File: config.mk
export PLATFORM = asap7
export DESIGN_NAME = execute_stage
export DESIGN_NICKNAME = d
export VERILOG_FILES = /design/src/rtl/execute_stage.sv
export SDC_FILE = /design/constraint.sdc
export NUM_CORES = 1
export LEC_CHECK = 0
export BUFFER_PORTS_ARGS = -buffer_cell BUFx2_ASAP7_75t_R
export CORE_MARGIN = 1
export CORE_UTILIZATION = 26
export CORNER = TC
export CTS_CLUSTER_DIAMETER = 15
export DETAILED_ROUTE_END_ITERATION = 10
export HOLD_SLACK_MARGIN = 5.0
export PLACE_DENSITY_LB_ADDON = 0.25
export SLEW_MARGIN = 20
export SYNTH_ARGS = -nofsm -noshare
export SYNTH_HDL_FRONTEND = slang
export SYNTH_SLANG_ARGS = --single-unit
File: constraint.sdc
# times in ps, capacitances in fF
create_clock -name clk -period 1300 [get_ports clk]
set_input_delay 130 -clock clk [delete_from_list [all_inputs] [get_ports clk]]
set_output_delay 130 -clock clk [all_outputs]
set_load 3 [all_outputs]
File: src/rtl/execute_stage.sv
// Execute slice of the 16-bit scalar pipeline: decode/execute register, ALU and
// execute/memory register. The unregistered ALU result is exported for forwarding.
module execute_stage #(
  parameter int unsigned WIDTH = 16,
  parameter int unsigned OPW   = 16
) (
  input  logic             clk,
  input  logic             reset,
  input  logic [OPW-1:0]   aluOp_in,
  input  logic [WIDTH-1:0] srcA_in,
  input  logic [WIDTH-1:0] srcB_in,
  output logic [OPW-1:0]   aluOp_execute,
  output logic [WIDTH-1:0] srcA_execute,
  output logic [WIDTH-1:0] srcB_execute,
  output logic [WIDTH-1:0] alu_result_execute,
  output logic [WIDTH-1:0] alu_result_memory,
  output logic [3:0]       flags_memory
);

  localparam int unsigned ShW = $clog2(WIDTH);

  typedef enum logic [3:0] {
    OpAdd   = 4'd0,
    OpSub   = 4'd1,
    OpAnd   = 4'd2,
    OpOr    = 4'd3,
    OpXor   = 4'd4,
    OpNot   = 4'd5,
    OpSll   = 4'd6,
    OpSrl   = 4'd7,
    OpSra   = 4'd8,
    OpMul   = 4'd9,
    OpPassA = 4'd10,
    OpPassB = 4'd11,
    OpSlt   = 4'd12,
    OpSltu  = 4'd13,
    OpRsv0  = 4'd14,
    OpRsv1  = 4'd15
  } alu_op_e;

  // Decode/execute pipeline register
  logic [OPW-1:0]   aluop_d, aluop_q;
  logic [WIDTH-1:0] srca_d, srca_q;
  logic [WIDTH-1:0] srcb_d, srcb_q;

  // Execute/memory pipeline register
  logic [WIDTH-1:0] result_d, result_q;
  logic [3:0]       flags_d, flags_q;

  // ALU internals
  alu_op_e          op;
  logic [WIDTH:0]   sum_ext;
  logic [WIDTH:0]   diff_ext;
  logic [ShW-1:0]   shamt;
  logic [WIDTH-1:0] alu_res;
  logic             flag_n, flag_z, flag_c, flag_v;
  logic             add_ovf, sub_ovf;
  logic             slt_res;

  always_comb begin
    aluop_d = aluOp_in;
    srca_d  = srcA_in;
    srcb_d  = srcB_in;
  end

  always_ff @(posedge clk) begin
    if (reset) begin
      aluop_q <= '0;
      srca_q  <= '0;
      srcb_q  <= '0;
    end else begin
      aluop_q <= aluop_d;
      srca_q  <= srca_d;
      srcb_q  <= srcb_d;
    end
  end

  assign op    = alu_op_e'(aluop_q[3:0]);
  assign shamt = srcb_q[ShW-1:0];

  // Extra top bit holds the carry for ADD and the borrow for SUB.
  assign sum_ext  = {1'b0, srca_q} + {1'b0, srcb_q};
  assign diff_ext = {1'b0, srca_q} - {1'b0, srcb_q};

  assign add_ovf = (srca_q[WIDTH-1] == srcb_q[WIDTH-1]) &&
                   (sum_ext[WIDTH-1] != srca_q[WIDTH-1]);
  assign sub_ovf = (srca_q[WIDTH-1] != srcb_q[WIDTH-1]) &&
                   (diff_ext[WIDTH-1] != srca_q[WIDTH-1]);
  assign slt_res = $signed(srca_q) < $signed(srcb_q);

  always_comb begin
    alu_res = '0;
    unique case (op)
      OpAdd:   alu_res = sum_ext[WIDTH-1:0];
      OpSub:   alu_res = diff_ext[WIDTH-1:0];
      OpAnd:   alu_res = srca_q & srcb_q;
      OpOr:    alu_res = srca_q | srcb_q;
      OpXor:   alu_res = srca_q ^ srcb_q;
      OpNot:   alu_res = ~srca_q;
      OpSll:   alu_res = srca_q << shamt;
      OpSrl:   alu_res = srca_q >> shamt;
      OpSra:   alu_res = WIDTH'($signed(srca_q) >>> shamt);
      OpMul:   alu_res = srca_q * srcb_q;
      OpPassA: alu_res = srca_q;
      OpPassB: alu_res = srcb_q;
      OpSlt:   alu_res = {{(WIDTH-1){1'b0}}, slt_res};
      OpSltu:  alu_res = {{(WIDTH-1){1'b0}}, diff_ext[WIDTH]};
      OpRsv0,
      OpRsv1:  alu_res = '0;
      default: alu_res = '0;
    endcase
  end

  always_comb begin
    flag_n = alu_res[WIDTH-1];
    flag_z = (alu_res == '0);
    flag_c = 1'b0;
    flag_v = 1'b0;
    if (op == OpAdd) begin
      flag_c = sum_ext[WIDTH];
      flag_v = add_ovf;
    end else if (op == OpSub) begin
      flag_c = diff_ext[WIDTH];
      flag_v = sub_ovf;
    end
  end

  always_comb begin
    result_d = alu_res;
    flags_d  = {flag_n, flag_z, flag_c, flag_v};
  end

  always_ff @(posedge clk) begin
    if (reset) begin
      result_q <= '0;
      flags_q  <= '0;
    end else begin
      result_q <= result_d;
      flags_q  <= flags_d;
    end
  end

  assign aluOp_execute      = aluop_q;
  assign srcA_execute       = srca_q;
  assign srcB_execute       = srcb_q;
  assign alu_result_execute = alu_res;
  assign alu_result_memory  = result_q;
  assign flags_memory       = flags_q;

endmodule

# Yosys cells after proc, flatten, opt, wreduce, memory -nomap -nowiden
# Cells that the tools add are included.
[totals]
regBits = 68
input_bits = 50
output_inout_bits = 84
word_cells = 45
[classes]
addsub = 2
n_mul = 1
n_lt_le_gt_ge = 1
eq_ne = 19
shift = 3
mux = 5
bitwise = 4
reduce_logical = 5
[ops]
columns = ["cell", "count"]
rows = [
  ["one-hot mux 16 bit (15 select lines)", 1],
  ["== test 4 bit (second input constant)", 8],
  ["adder 16 x 16 -> 17 bit", 1],
  ["subtractor 16 x 16 -> 17 bit", 1],
  ["AND 16 bit", 1],
  ["== test 4 x 3 -> 1 bit (second input constant)", 4],
  ["logical NOT 16 bit", 1],
  ["less-than comparator 16 bit", 1],
  ["multiplier 16 x 16 -> 16 bit", 1],
  ["NOT 16 bit", 1],
  ["bitwise OR 16 bit", 1],
  ["<< shifter 16 x 4 -> 16 bit", 1],
  [">> shifter 16 x 4 -> 16 bit", 1],
  [">>> shifter 16 x 4 -> 16 bit", 1],
  ["bitwise XOR 16 bit", 1],
  ["== test 4 x 2 -> 1 bit (second input constant)", 2],
  ["== test 4 x 1 -> 1 bit (second input constant)", 1],
  ["logical NOT 4 bit", 1],
  ["2-to-1 mux 1 bit", 4],
  ["inequality test 1 bit", 3],
  ["logical AND 1 bit", 2],
  ["OR reduction 2 bit", 1],
  ["== test 1 bit", 1],
]

# Longest topological paths before layout
# Gate-level depths: netlist (run 1).
[logic_depth]
depth_word = 5
mapped_depth = 26
depth_no_buf = 23

# Worst setup path before layout (run 1)
# OpenSTA, ideal clock, no wires.
[synth_path]
kind = "flip-flop to output port"
startpoint = "reg srcb_q[2] (netlist: srcB_execute[2])"
endpoint = "out alu_result_execute[14]"
arrival_ps = 922.5
required_ps = 1170.0
setup_slack_ps = 247.5
stages_incl_launch_ff = 25
n_path_buf = 4
path_cell_list = "DFFHQNx1 > BUFx6f > BUFx2 > BUFx2 > BUFx2 > NOR2x1 > FAx1 > INVx1 > FAx1 > INVx1 > AND3x1 > FAx1 > XOR2x2 > FAx1 > INVx1 > FAx1 > MAJx2 > MAJx2 > MAJx2 > MAJx2 > MAJx2 > MAJx2 > XNOR2x2 > OA211x2 > INVx1"
[synth_via]
elab_chain_cells = 2
word_cells_on_any_way = 7
cone_classes = "add/sub: 2; mul: 1; shift: 3; mux: 1"
[synth_lines]
columns = ["element", "line", "source"]
rows = [
  ["from (decl)", "44", "logic [WIDTH-1:0] srcb_d, srcb_q;"],
  ["from (signal assigned)", "74", "srcb_q <= srcb_d;"],
  ["multiplier 16 x 16 -> 16 bit (tied with other cells)", "103", "OpMul: alu_res = srca_q * srcb_q;"],
  ["one-hot mux 16 bit (15 select lines) (*)", "93", "unique case (op)"],
  ["to (decl)", "15", "output logic [WIDTH-1:0] alu_result_execute,"],
]
# Every way passes the cells marked *; elsewhere a longest branch is shown, timed or not.

# Final worst setup path (run 1)
[layout_path]
startpoint = "reg srcb_q[4] (netlist: srcB_execute[4])"
endpoint = "out alu_result_execute[14]"
[layout_via]
elab_chain_cells = 2
word_cells_on_any_way = 4
cone_classes = "add/sub: 2; mul: 1; mux: 1"
[layout_lines]
columns = ["element", "line"]
rows = [
  ["multiplier 16 x 16 -> 16 bit (tied with other cells)", "103"],
  ["one-hot mux 16 bit (15 select lines) (*)", "93"],
]
# Marked as above.

==> metrics.log, run 1 <==
INFO  metric layout-area-overhead-vs-synth = 6.07%
INFO  metric grt_pass1_vias = 12,000
INFO  metric synth_cell_type_count = 49
INFO  metric cts_tree = built
INFO  metric worstMarginPinSlew = 247 ps
INFO  metric dieWidth = 27.0 um
INFO  metric grt_busiest_layer = M2
INFO  metric skew = 5.04 ps
INFO  metric async_flop_share = 0%
INFO  metric num_io_pins = approximately 130
INFO  metric placed_cell_area = 169 um^2
INFO  metric vdd_ir_drop_max = a little over 0.0005 V
INFO  metric period_utilization = between 80% and 90%
INFO  metric run_status = finished clean
INFO  metric critical_path.slowest_cell = DFFHQNx1
INFO  metric drt_iter0_markers = 363
INFO  metric setup.worst_path.class = reg -> out
INFO  metric routedWlPerCell = 3.19 um
INFO  metric grt_setup_unrepaired = false
INFO  metric cts_resized = 0
INFO  metric clock-sinks = 67
INFO  metric hpwl = 4180 um
INFO  metric cts_max_level = 3
INFO  metric synth-main-ff-cell = DFFHQNx1
INFO  metric clk_root_buffer_cell = BUFx8
INFO  metric mostFrequentLayoutCell = INVx1
INFO  metric grt_util_m3 = 17.3%
INFO  metric max-cap-violations = 0
INFO  metric final_antenna_net_count = 0
INFO  metric die-area = 727 um^2
INFO  metric ys_ff_latch = 67
INFO  metric worst_slew_margin_rel = a little under a quarter
INFO  metric yosysSeqAreaShare = 12.1%
INFO  metric worst_skew_pair.late_latency = between 60 and 70 ps
INFO  metric grtUsageTotal = 8.70%
INFO  metric synth.area.top_cells = DFFHQNx1 (12%), FAx1 (10%), XNOR2x2 (8.5%), NOR2x1 (6.9%), AND2x2 (6.8%)
INFO  metric timing_hold_violations_final = 0
INFO  metric fmax = 0.881 GHz
INFO  metric syn_area_per_cell = about 0.11 um^2
INFO  metric gp_congestion = 0.626
INFO  metric fraction_of_layout_cells_with_a_size_suffix_above_1 = roughly 44%
INFO  metric most_frequent_cell_on_the_critical_path = MAJx2
INFO  metric multi_input_comb_area = 124 um^2
INFO  metric worst_ep_arrival_time = 1005 ps
INFO  metric cts-root-to-sink-buffers = 2
INFO  metric globalRoutem4Util = 3.13%
INFO  metric timing.setup.tns = 0 ps
INFO  metric critical_path.cell_chain = NOR2x1 > FAx1 > INVx1 > FAx1 > INVx1 > AND3x1 > FAx1 > XOR2x2 > FAx1 > INVx1 > FAx1 > MAJx2 > MAJx2 > MAJx2 > MAJx2 > MAJx2 > MAJx2 > XNOR2x2 > OA211x2 > INVx1 > BUFx2
INFO  metric core = 618 um^2
INFO  metric design_area = 172 um^2
INFO  metric timing.critical_path.from_type = flip-flop
INFO  metric worstSetupEndpointType = primary output
INFO  metric first_pass_iters = 4
INFO  metric floorplan.die.height = approximately 27 um
INFO  metric timing.final.crit_period = between 1000 and 1500 ps
INFO  metric leading_area_contributor_after_synthesis = DFFHQNx1
INFO  metric cellLeakagePower = 146 nW
INFO  metric timing.critical_path.fanout_max = 21
INFO  metric grt-ovfl-total = 0
INFO  metric n_antenna_cell = 0
INFO  metric final_net_count = 1,620
INFO  metric synth_area = around 160 um^2
INFO  metric grt_pass1_wl = 7660 um
INFO  metric timing.final.setup_violations = 0
INFO  metric filler_cell_count = 2,925
INFO  metric synth_warnings = 1
INFO  metric slowest_delay = about 140 ps
INFO  metric synth_top_area_share = 12.1%
INFO  metric syn-num-nets = roughly 1,600
INFO  metric ff_latch_area = 19.6 um^2
INFO  metric worst-endpoint-required = 1170 ps
INFO  metric placementRows = 92
INFO  metric detailroute.via_count = 13,400
INFO  metric cts.repair_timing.setup_buffer_count = 0
INFO  metric cts_inserted_buffers = 9
INFO  metric drc = 0
INFO  metric clkTransAtPathRegs = 21 ps
INFO  metric drt_wl_total = 5360 um
INFO  metric vias_per_cell = 7.98
INFO  metric pin_count_of_the_biggest_net_entering_global_routing = 53
INFO  metric min_path_type = in -> reg
INFO  metric holdBufCountCts = 0
INFO  metric syn-instance-count = 1,445
INFO  metric numPortBuffers = 133
INFO  metric final_cell_mix = INVx1 (202), BUFx2 (133), NOR2x1 (128), AND2x2 (125), XNOR2x2 (86)
INFO  metric floorplan.initialDensity = 26.2%
INFO  metric global_route_m2_utilization = 20.5%
INFO  metric power-per-cell-area = ~1800 mW/mm^2
INFO  metric final-max-slew-violation-count = 0
## registers in the layout, indices dropped and copies added (netlist names)
register           flops
srcA_execute          16
aluOp_execute         16
flags_memory           3
srcB_execute          16
alu_result_memory     16
## cells by family (layout without fill, tap and decap cells)
group	count (synthesis)	after routing	share of synthesized area, %
simple gates	522	522	29.3
buf+inv	329	379	11.7
compound gates	295	295	22.4
xor+xnor	123	123	12.2
fa+ha+maj	109	109	12.4
flops	67	67	12.1
## through the flow
stage / instances / util, % / hold WS [ps] / worst slack (ps) / power (mW)
finish: 1679 / 27.8 / 86.7 / 165 / 0.308
global route: 1679 / 27.8 / 83.8 / 127 / 0.321
CTS: 1679 / 27.8 / 82.7 / 164 / 0.311
detailed placement: 1663 / 27.4 / 115 / 232 / 0.253
global placement: 1663 / 27.4 / 115 / 240 / 0.253
floorplan: 1445 / - / 89.3 / 247 / 0.223
## worst max-delay path, delay by kind of cell, from the launching register on
kind | cells | cell delay [ps]
adders and majority gates | 11 | 490
DFF | 1 | 140
buffers and inverters | 5 | 101
and+or+nand+nor | 2 | 88
xor gates and xnor gates | 2 | 76
AOI/OAI and AO/OA | 1 | 37
## synth_stat cells (24+ instances only)
cell type and number:
OA21x2 38, AND4x1 24, AND2x2 125, OR2x2 59, AO21x1 56, XNOR2x2 86, MAJx2 29, DFFHQNx1 67
OR3x1 54, AND3x1 27, BUFx2 82, NOR2x1 128, OA211x2 64, NAND2x1 57, BUFx3 24, INVx1 202
XOR2x2 36, FAx1 80
## where the power goes
part | internal (mW) | switching, mW
clock network | 0.0293 | 0.0285
logic | 0.0816 | 0.0922
registers | 0.0653 | 0.0115
## layer usage
layer	routed length (um)	vias up	share of wire (%)
M3	2570	926	48
M5	106	0	2.0
M4	547	94	10
M7	0	-	0
M6	0	0	0
M2	2140	7638	40
M1	-	4733	-
## worst paths after layout
| check | start | endpoint | slack (ps) | depth (start not counted) |
|---|---|---|---|---|
| hold reg to reg | srcB_execute[15] | flags_memory[0] | 117 | 2 |
| setup / recovery | srcB_execute[4] | alu_result_execute[14] | 165 | 21 |
| setup reg to reg | srcA_execute[4] | flags_memory[2] | 324 | 18 |
| hold / removal | srcB_in[3] | srcB_execute[3] | 87 | 2 |
## cell type report
class | instances | area share, %
Clock buffer | 10 | 1.04
Clock inverter | 6 | 0.450
Inverter | 213 | 5.54
Multi-Input combinational cell | 1049 | 71.9
Sequential cell | 67 | 11.4
Tap cell | 184 | 3.12
Timing Repair Buffer | 150 | 6.55
(Power assumes the default switching activity.)
==> run 2: changes to the inputs <==
CORE_MARGIN = 2.5   (was 1)
==> run 2 against run 1 <==
Worst hold slack gained 1.1 ps. Cell count up 0.24%. Clock-buffer cell count is 1 higher. Sequential cell count unchanged. Utilization grew 0.42 points. Power rose by 2.0%. Clock skew is 0.34 ps lower. Register-to-register slack got worse by 4 ps. Routed wire length grew 3.5%. Design area grew 0.40%. Clock power rose by 9.7%. Largest cell class unchanged.
==> metrics.log, run 2 (same netlist as run 1, synthesis figures left out) <==
INFO  metric run_status = finished clean
INFO  metric worstSetupEndpointType = primary output
INFO  metric grt-ovfl-total = 0
INFO  metric clkTransAtPathRegs = 18 ps
INFO  metric setup.worst_path.class = reg -> out
INFO  metric cts-root-to-sink-buffers = 2
INFO  metric max-cap-violations = 0
INFO  metric first_pass_iters = 4
INFO  metric m3_wire_length = ~2600 um
INFO  metric cts_resized = 0
INFO  metric vias_per_cell = 7.97
INFO  metric timing.final.setup_violations = 0
INFO  metric timing.critical_path.fanout_max = 23
INFO  metric critical_path.slowest_cell = DFFHQNx1
INFO  metric final_net_count = 1,626
INFO  metric pin_count_of_the_biggest_net_entering_global_routing = 49
INFO  metric worst_slew_margin_rel = 24.7%
INFO  metric grt_setup_unrepaired = false
INFO  metric worst_skew_pair.late_latency = 59 ps
INFO  metric drt_iter0_markers = approximately 360
INFO  metric gp_congestion = 0.606
INFO  metric timing.critical_path.from_type = flip-flop
INFO  metric power_frac_seq = a little under a quarter
INFO  metric holdBufCountCts = 0
INFO  metric final_antenna_net_count = 0
INFO  metric floorplan.initialDensity = about a quarter
INFO  metric cts_tree = built
INFO  metric critical_path.cell_chain = NOR2x1 > FAx1 > INVx1 > FAx1 > INVx1 > AND3x1 > FAx1 > XOR2x2 > FAx1 > INVx1 > FAx1 > MAJx2 > MAJx2 > MAJx2 > MAJx2 > MAJx2 > MAJx2 > XNOR2x2 > OA211x2 > INVx1 > BUFx2
INFO  metric internal_power = 181 uW
INFO  metric fraction_of_layout_cells_with_a_size_suffix_above_1 = 43.9%
INFO  metric cellLeakagePower = about 150 nW
INFO  metric grt_pass1_vias = ~12,000
INFO  metric drt_wl_total = roughly 5600 um
INFO  metric power-per-cell-area = 1830 mW/mm^2
INFO  metric clock-sinks = 67
INFO  metric grtUsageTotal = approximately 7.2%
INFO  metric min_path_type = in -> reg
INFO  metric detailroute.via_count = approximately 13,000
INFO  metric die-area = 897 um^2
INFO  metric slowest_delay = 149 ps
INFO  metric count_of_non_filler_cells_in_the_finished_layout = 1,683
INFO  metric cp_num_buf_inv = 5
INFO  metric crit_family = adder cells
INFO  metric filler_cell_count = between 2,000 and 3,000
INFO  metric cts.repair_timing.setup_buffer_count = 0
INFO  metric routedWlPerCell = 3.30 um
INFO  metric timing.setup.tns = 0 ps
INFO  metric placementRows = slightly above 90
INFO  metric num_io_pins = 134
INFO  metric cts_max_level = 3
INFO  metric clk_root_buffer_cell = BUFx8
INFO  metric final_cell_mix = INVx1 (202), BUFx2 (133), NOR2x1 (128), AND2x2 (125), XNOR2x2 (86)
INFO  metric layout-area-overhead-vs-synth = 6.49%
INFO  metric wl_m4 = 643 um
INFO  metric mostFrequentLayoutCell = INVx1
INFO  metric clkPwrFrac = 20.1%
INFO  metric worst-endpoint-required = roughly 1200 ps
INFO  metric floorplan.die.height = 30.0 um
INFO  metric total_switching_power = 133 uW
INFO  metric cts_inserted_buffers = 9
INFO  metric timing.final.crit_period = 1140 ps
INFO  metric drc = 0
INFO  metric period_utilization = 87.7%
INFO  metric dp.cells = 1,667
INFO  metric worst_ep_arrival_time = 1010 ps
INFO  metric vdd_ir_drop_max = 0.000787 V
INFO  metric skew = about 4.7 ps
INFO  metric worstMarginPinSlew = 241 ps
INFO  metric swShare = roughly 42%
INFO  metric fmax = slightly below 0.9 GHz
INFO  metric share_comb_of_total_power = a little under three fifths
INFO  metric timing_hold_violations_final = 0
INFO  metric final-max-slew-violation-count = 0
INFO  metric hpwl = 4380 um
INFO  metric wl_m2 = 2180 um
INFO  metric dieWidth = 30.0 um
INFO  metric n_antenna_cell = 0
INFO  metric numPortBuffers = between 100 and 150
INFO  metric grt_pass1_wl = 7840 um
INFO  metric core = 612 um^2
INFO  metric most_frequent_cell_on_the_critical_path = MAJx2
INFO  metric post-route-util = 28.2%
## run 2: power by group through the flow
stage	clock (mW)	combinational, mW	sequential (mW)
after floorplan	0	0.153	0.0695
after global placement	0	0.177	0.0762
after detailed placement	0	0.178	0.0762
after CTS	0.0646	0.178	0.0742
after global routing	0.0668	0.185	0.0746
final	0.0634	0.177	0.0743
## run 2: worst paths after layout
kind	from	endpoint	slack, ps	cells past startpoint
max	srcA_execute[4]	alu_result_execute[14]	160	21
min	srcB_in[0]	srcB_execute[0]	88	2
max reg2reg	srcA_execute[4]	flags_memory[2]	320	18
min reg2reg	srcB_execute[15]	flags_memory[0]	120	2
## run 2: cell type report
class	count	area [um^2]	area share, %
timing repair buffer	156	11.7	6.79
sequential	67	19.6	11.3
multi-input combinational	1049	124	71.6
clock inverter	5	0.700	0.406
clock buffer	11	2.13	1.23
tap	182	5.31	3.08
inverter	213	9.51	5.51
## run 2: routing by layer
| metal | vias to the layer above | share of wire [%] | global-route usage, % |
|---|---|---|---|
| M1 | 4742 | - | - |
| M2 | 7622 | 39 | 16.7 |
| M3 | 933 | 46 | 14.1 |
| M4 | 107 | 12 | 3.02 |
| M5 | 2 | 2.8 | 1.38 |
| M6 | 0 | 0.018 | 0 |
| M7 | - | 0 | 0 |
## run 2: per-stage QoR
step	hold slack (ps)	cell area [um^2]	setup WS (ps)	power, mW
after floorplan	89.3	162	247	0.223
after global placement	116	170	241	0.253
after detailed placement	117	170	233	0.254
after CTS	81.6	172	166	0.317
after global routing	82.8	172	124	0.327
final	87.9	172	160	0.315
==> run 3: changes to the inputs <==
ABC_AREA = 1   (was not set)
==> run 3 against run 2 <==
Sequential share of layout area shrank 0.43 points. Critical path depth increased by 1. Clock skew shrank 0.18 ps. Synthesized area increased by 2.7%. Sequential power barely moved. Power shrank 2.7%. Global-route usage down 0.26 points. Sequential cell count stayed put. First-iteration DRC count is 31% lower.
==> metrics.log, run 3 <==
INFO  metric synth-compound-area-share = slightly above 20%
INFO  metric cts_inserted_buffers = 9
INFO  metric hpwl = 4520 um
INFO  metric synth_cell_type_count = 43
INFO  metric synth_warnings = 1
INFO  metric timing.final.setup_violations = 0
INFO  metric gp_congestion = 0.601
INFO  metric n_antenna_cell = 0
INFO  metric core = 626 um^2
INFO  metric numPortBuffers = 133
INFO  metric timing.critical_path.from_type = flip-flop
INFO  metric worst_skew_pair.late_latency = slightly below 60 ps
INFO  metric num_io_pins = between 100 and 150
INFO  metric synth_xor_xnor_area_share = 9.58%
INFO  metric die-area = 917 um^2
INFO  metric timing.setup.tns = 0 ps
INFO  metric drt_wl_total = ~5400 um
INFO  metric vdd_ir_drop_max = 0.000566 V
INFO  metric grt_setup_unrepaired = false
INFO  metric dp.cells = 1,821
INFO  metric worst_ep_arrival_time = 968 ps
INFO  metric setup.worst_path.class = reg -> out
INFO  metric final_worst_hold_slack = 88.0 ps
INFO  metric yosys.area_share.simple = 35.8%
INFO  metric detailroute.via_count = around 13,000
INFO  metric floorplan.die.height = 30.3 um
INFO  metric grt_pass1_wl = just under 8000 um
INFO  metric pin_count_of_the_biggest_net_entering_global_routing = 63
INFO  metric syn-num-nets = 1,652
INFO  metric leading_area_contributor_after_synthesis = NOR2x1
INFO  metric layout-area-overhead-vs-synth = 7.87%
INFO  metric drt_iter0_markers = roughly 250
INFO  metric syn_area_per_cell = approximately 0.11 um^2
INFO  metric count_of_non_filler_cells_in_the_finished_layout = 1,837
INFO  metric yosysSeqAreaShare = about an eighth
INFO  metric clkTransAtPathRegs = 17 ps
INFO  metric synth_comb_area_leader = simple AND/OR/NAND/NOR gates
INFO  metric netlist_top_cells_count = NOR2x1 (255), INVx1 (235), NAND2x1 (140)
INFO  metric syn-instance-count = about 1,500
INFO  metric synth.area.top_cells = NOR2x1 (13%), DFFHQNx1 (12%), FAx1 (9.8%), XOR2x2 (7.6%), NAND2x1 (7.4%)
INFO  metric timing.critical_path.fanout_max = 17
INFO  metric first_pass_iters = 4
INFO  metric period_utilization = 84.5%
INFO  metric min_path_type = in -> reg
INFO  metric fraction_of_layout_cells_with_a_size_suffix_above_1 = 30.8%
INFO  metric clock-sinks = 67
INFO  metric post-layout-total-power = 306 uW
INFO  metric grt_pass1_vias = between 10,000 and 15,000
INFO  metric run_status = finished clean
INFO  metric fmax = 0.911 GHz
INFO  metric vias_per_cell = 6.97
INFO  metric floorplan.initialDensity = 26.5%
INFO  metric final_net_count = 1,731
INFO  metric holdBufCountCts = 0
INFO  metric grt-ovfl-total = 0
INFO  metric worstMarginPinSlew = roughly 230 ps
INFO  metric cts.repair_timing.setup_buffer_count = 0
INFO  metric mostFrequentLayoutCell = NOR2x1
INFO  metric cellLeakagePower = 149 nW
INFO  metric final_antenna_net_count = 0
INFO  metric clk_root_buffer_cell = BUFx8
INFO  metric worst_slew_margin_rel = 29.6%
INFO  metric final-max-slew-violation-count = 0
INFO  metric synth_top_area_share = around 13%
INFO  metric grtUsageTotal = 6.97%
INFO  metric async_flop_share = 0%
INFO  metric routedWlPerCell = 2.95 um
INFO  metric synth-main-ff-cell = DFFHQNx1
INFO  metric area_share_of_fa_ha_maj_cells_after_synthesis = 10.2%
INFO  metric cts_tree = built
INFO  metric filler_cell_count = 3,056
INFO  metric synth_area = between 150 and 200 um^2
INFO  metric cts_resized = 0
INFO  metric timing_hold_violations_final = 0
INFO  metric cts-root-to-sink-buffers = 2
INFO  metric worstSetupEndpointType = primary output
INFO  metric skew = 4.52 ps
INFO  metric power-per-cell-area = 1710 mW/mm^2
INFO  metric ys_ff_latch = 67
INFO  metric max-cap-violations = 0
INFO  metric cts_max_level = 3
INFO  metric dieWidth = 30.3 um
INFO  metric most_numerous_cell_in_the_yosys_netlist = NOR2x1
INFO  metric drc = 0
INFO  metric timing.final.crit_period = about 1100 ps
INFO  metric worst-endpoint-required = 1170 ps
INFO  metric placementRows = 92
INFO  metric final_cell_mix = NOR2x1 (255), INVx1 (234), NAND2x1 (140), BUFx2 (133), AND2x2 (111)
## run 3: cell types whose count changed after synthesis, sizes merged, moves of 46 or more
cell / change
OA211: -59
INV: +53
XOR2: +46
OAI21: +63
XNOR2: -70
AOI21: +76
NAND2: +101
OR2: -50
NOR2: +144
## run 3: per-layer routing
layer / part of all wire [%] / global-route usage, % / wire, um
M2: 40 / 16.0 / 2160
M3: 47 / 13.7 / 2540
M5: 2.4 / 1.10 / 130
M4: 11 / 3.09 / 596
M6: 0.037 / 0 / 2
M7: 0 / 0 / 0
## run 3: cells by family after synthesis
logic type | count (synthesis)
compound gates | 302
xor+xnor | 99
fa+ha+maj | 85
buf+inv | 343
flops | 67
simple gates | 626
## run 3: final timing paths
kind | start | endpoint | slack [ps] | cells after the start
min reg2reg | srcB_execute[15] | flags_memory[1] | 119 | 3
min | srcB_in[1] | srcB_execute[1] | 88 | 2
max reg2reg | srcB_execute[4] | alu_result_memory[15] | 384 | 22
max | srcB_execute[4] | alu_result_execute[15] | 202 | 22
## run 3: layout make-up
class | instances | area, um^2 | share of cell area [%]
Tap cell | 231 | 6.74 | 3.76
Timing Repair Buffer | 145 | 10.7 | 5.99
Clock buffer | 12 | 2.42 | 1.35
Clock inverter | 4 | 0.627 | 0.350
Multi-Input combinational cell | 1112 | 127 | 70.7
Inverter | 266 | 12.4 | 6.91
Sequential cell | 67 | 19.6 | 10.9
## run 3: power by group
group / leakage (nW) / total, mW / internal, mW / switching (mW)
combinational: 129 / 0.165 / 0.0663 / 0.0988
sequential: 15.4 / 0.0740 / 0.0651 / 0.00888
clock: 4.00 / 0.0671 / 0.0395 / 0.0276
total: 149 / 0.306 / 0.171 / 0.135
## run 3: metrics by stage
stage / area [um^2] / util [%] / setup slack, ps
after floorplan: 166 / - / 363
final: 179 / 28.6 / 202
after global routing: 179 / 28.6 / 163
after detailed placement: 176 / 28.1 / 269
after global placement: 176 / 28.1 / 277
after CTS: 179 / 28.6 / 203
## run 3: critical path, stage by stage (launching register included)
cell and delay [ps]:
DFFHQNx1 139, INVx1 96, NAND2x1 46, FAx1 53, INVx1 23, FAx1 49
INVx1 22, FAx1 44, INVx1 20, FAx1 43, INVx1 21, FAx1 49
INVx1 20, FAx1 21, XOR2x2 41, XOR2x2 27, XOR2x2 33, XOR2x2 27
XOR2x2 36, OR2x2 22, AOI21x1 18, NAND2x2 20, BUFx2 26
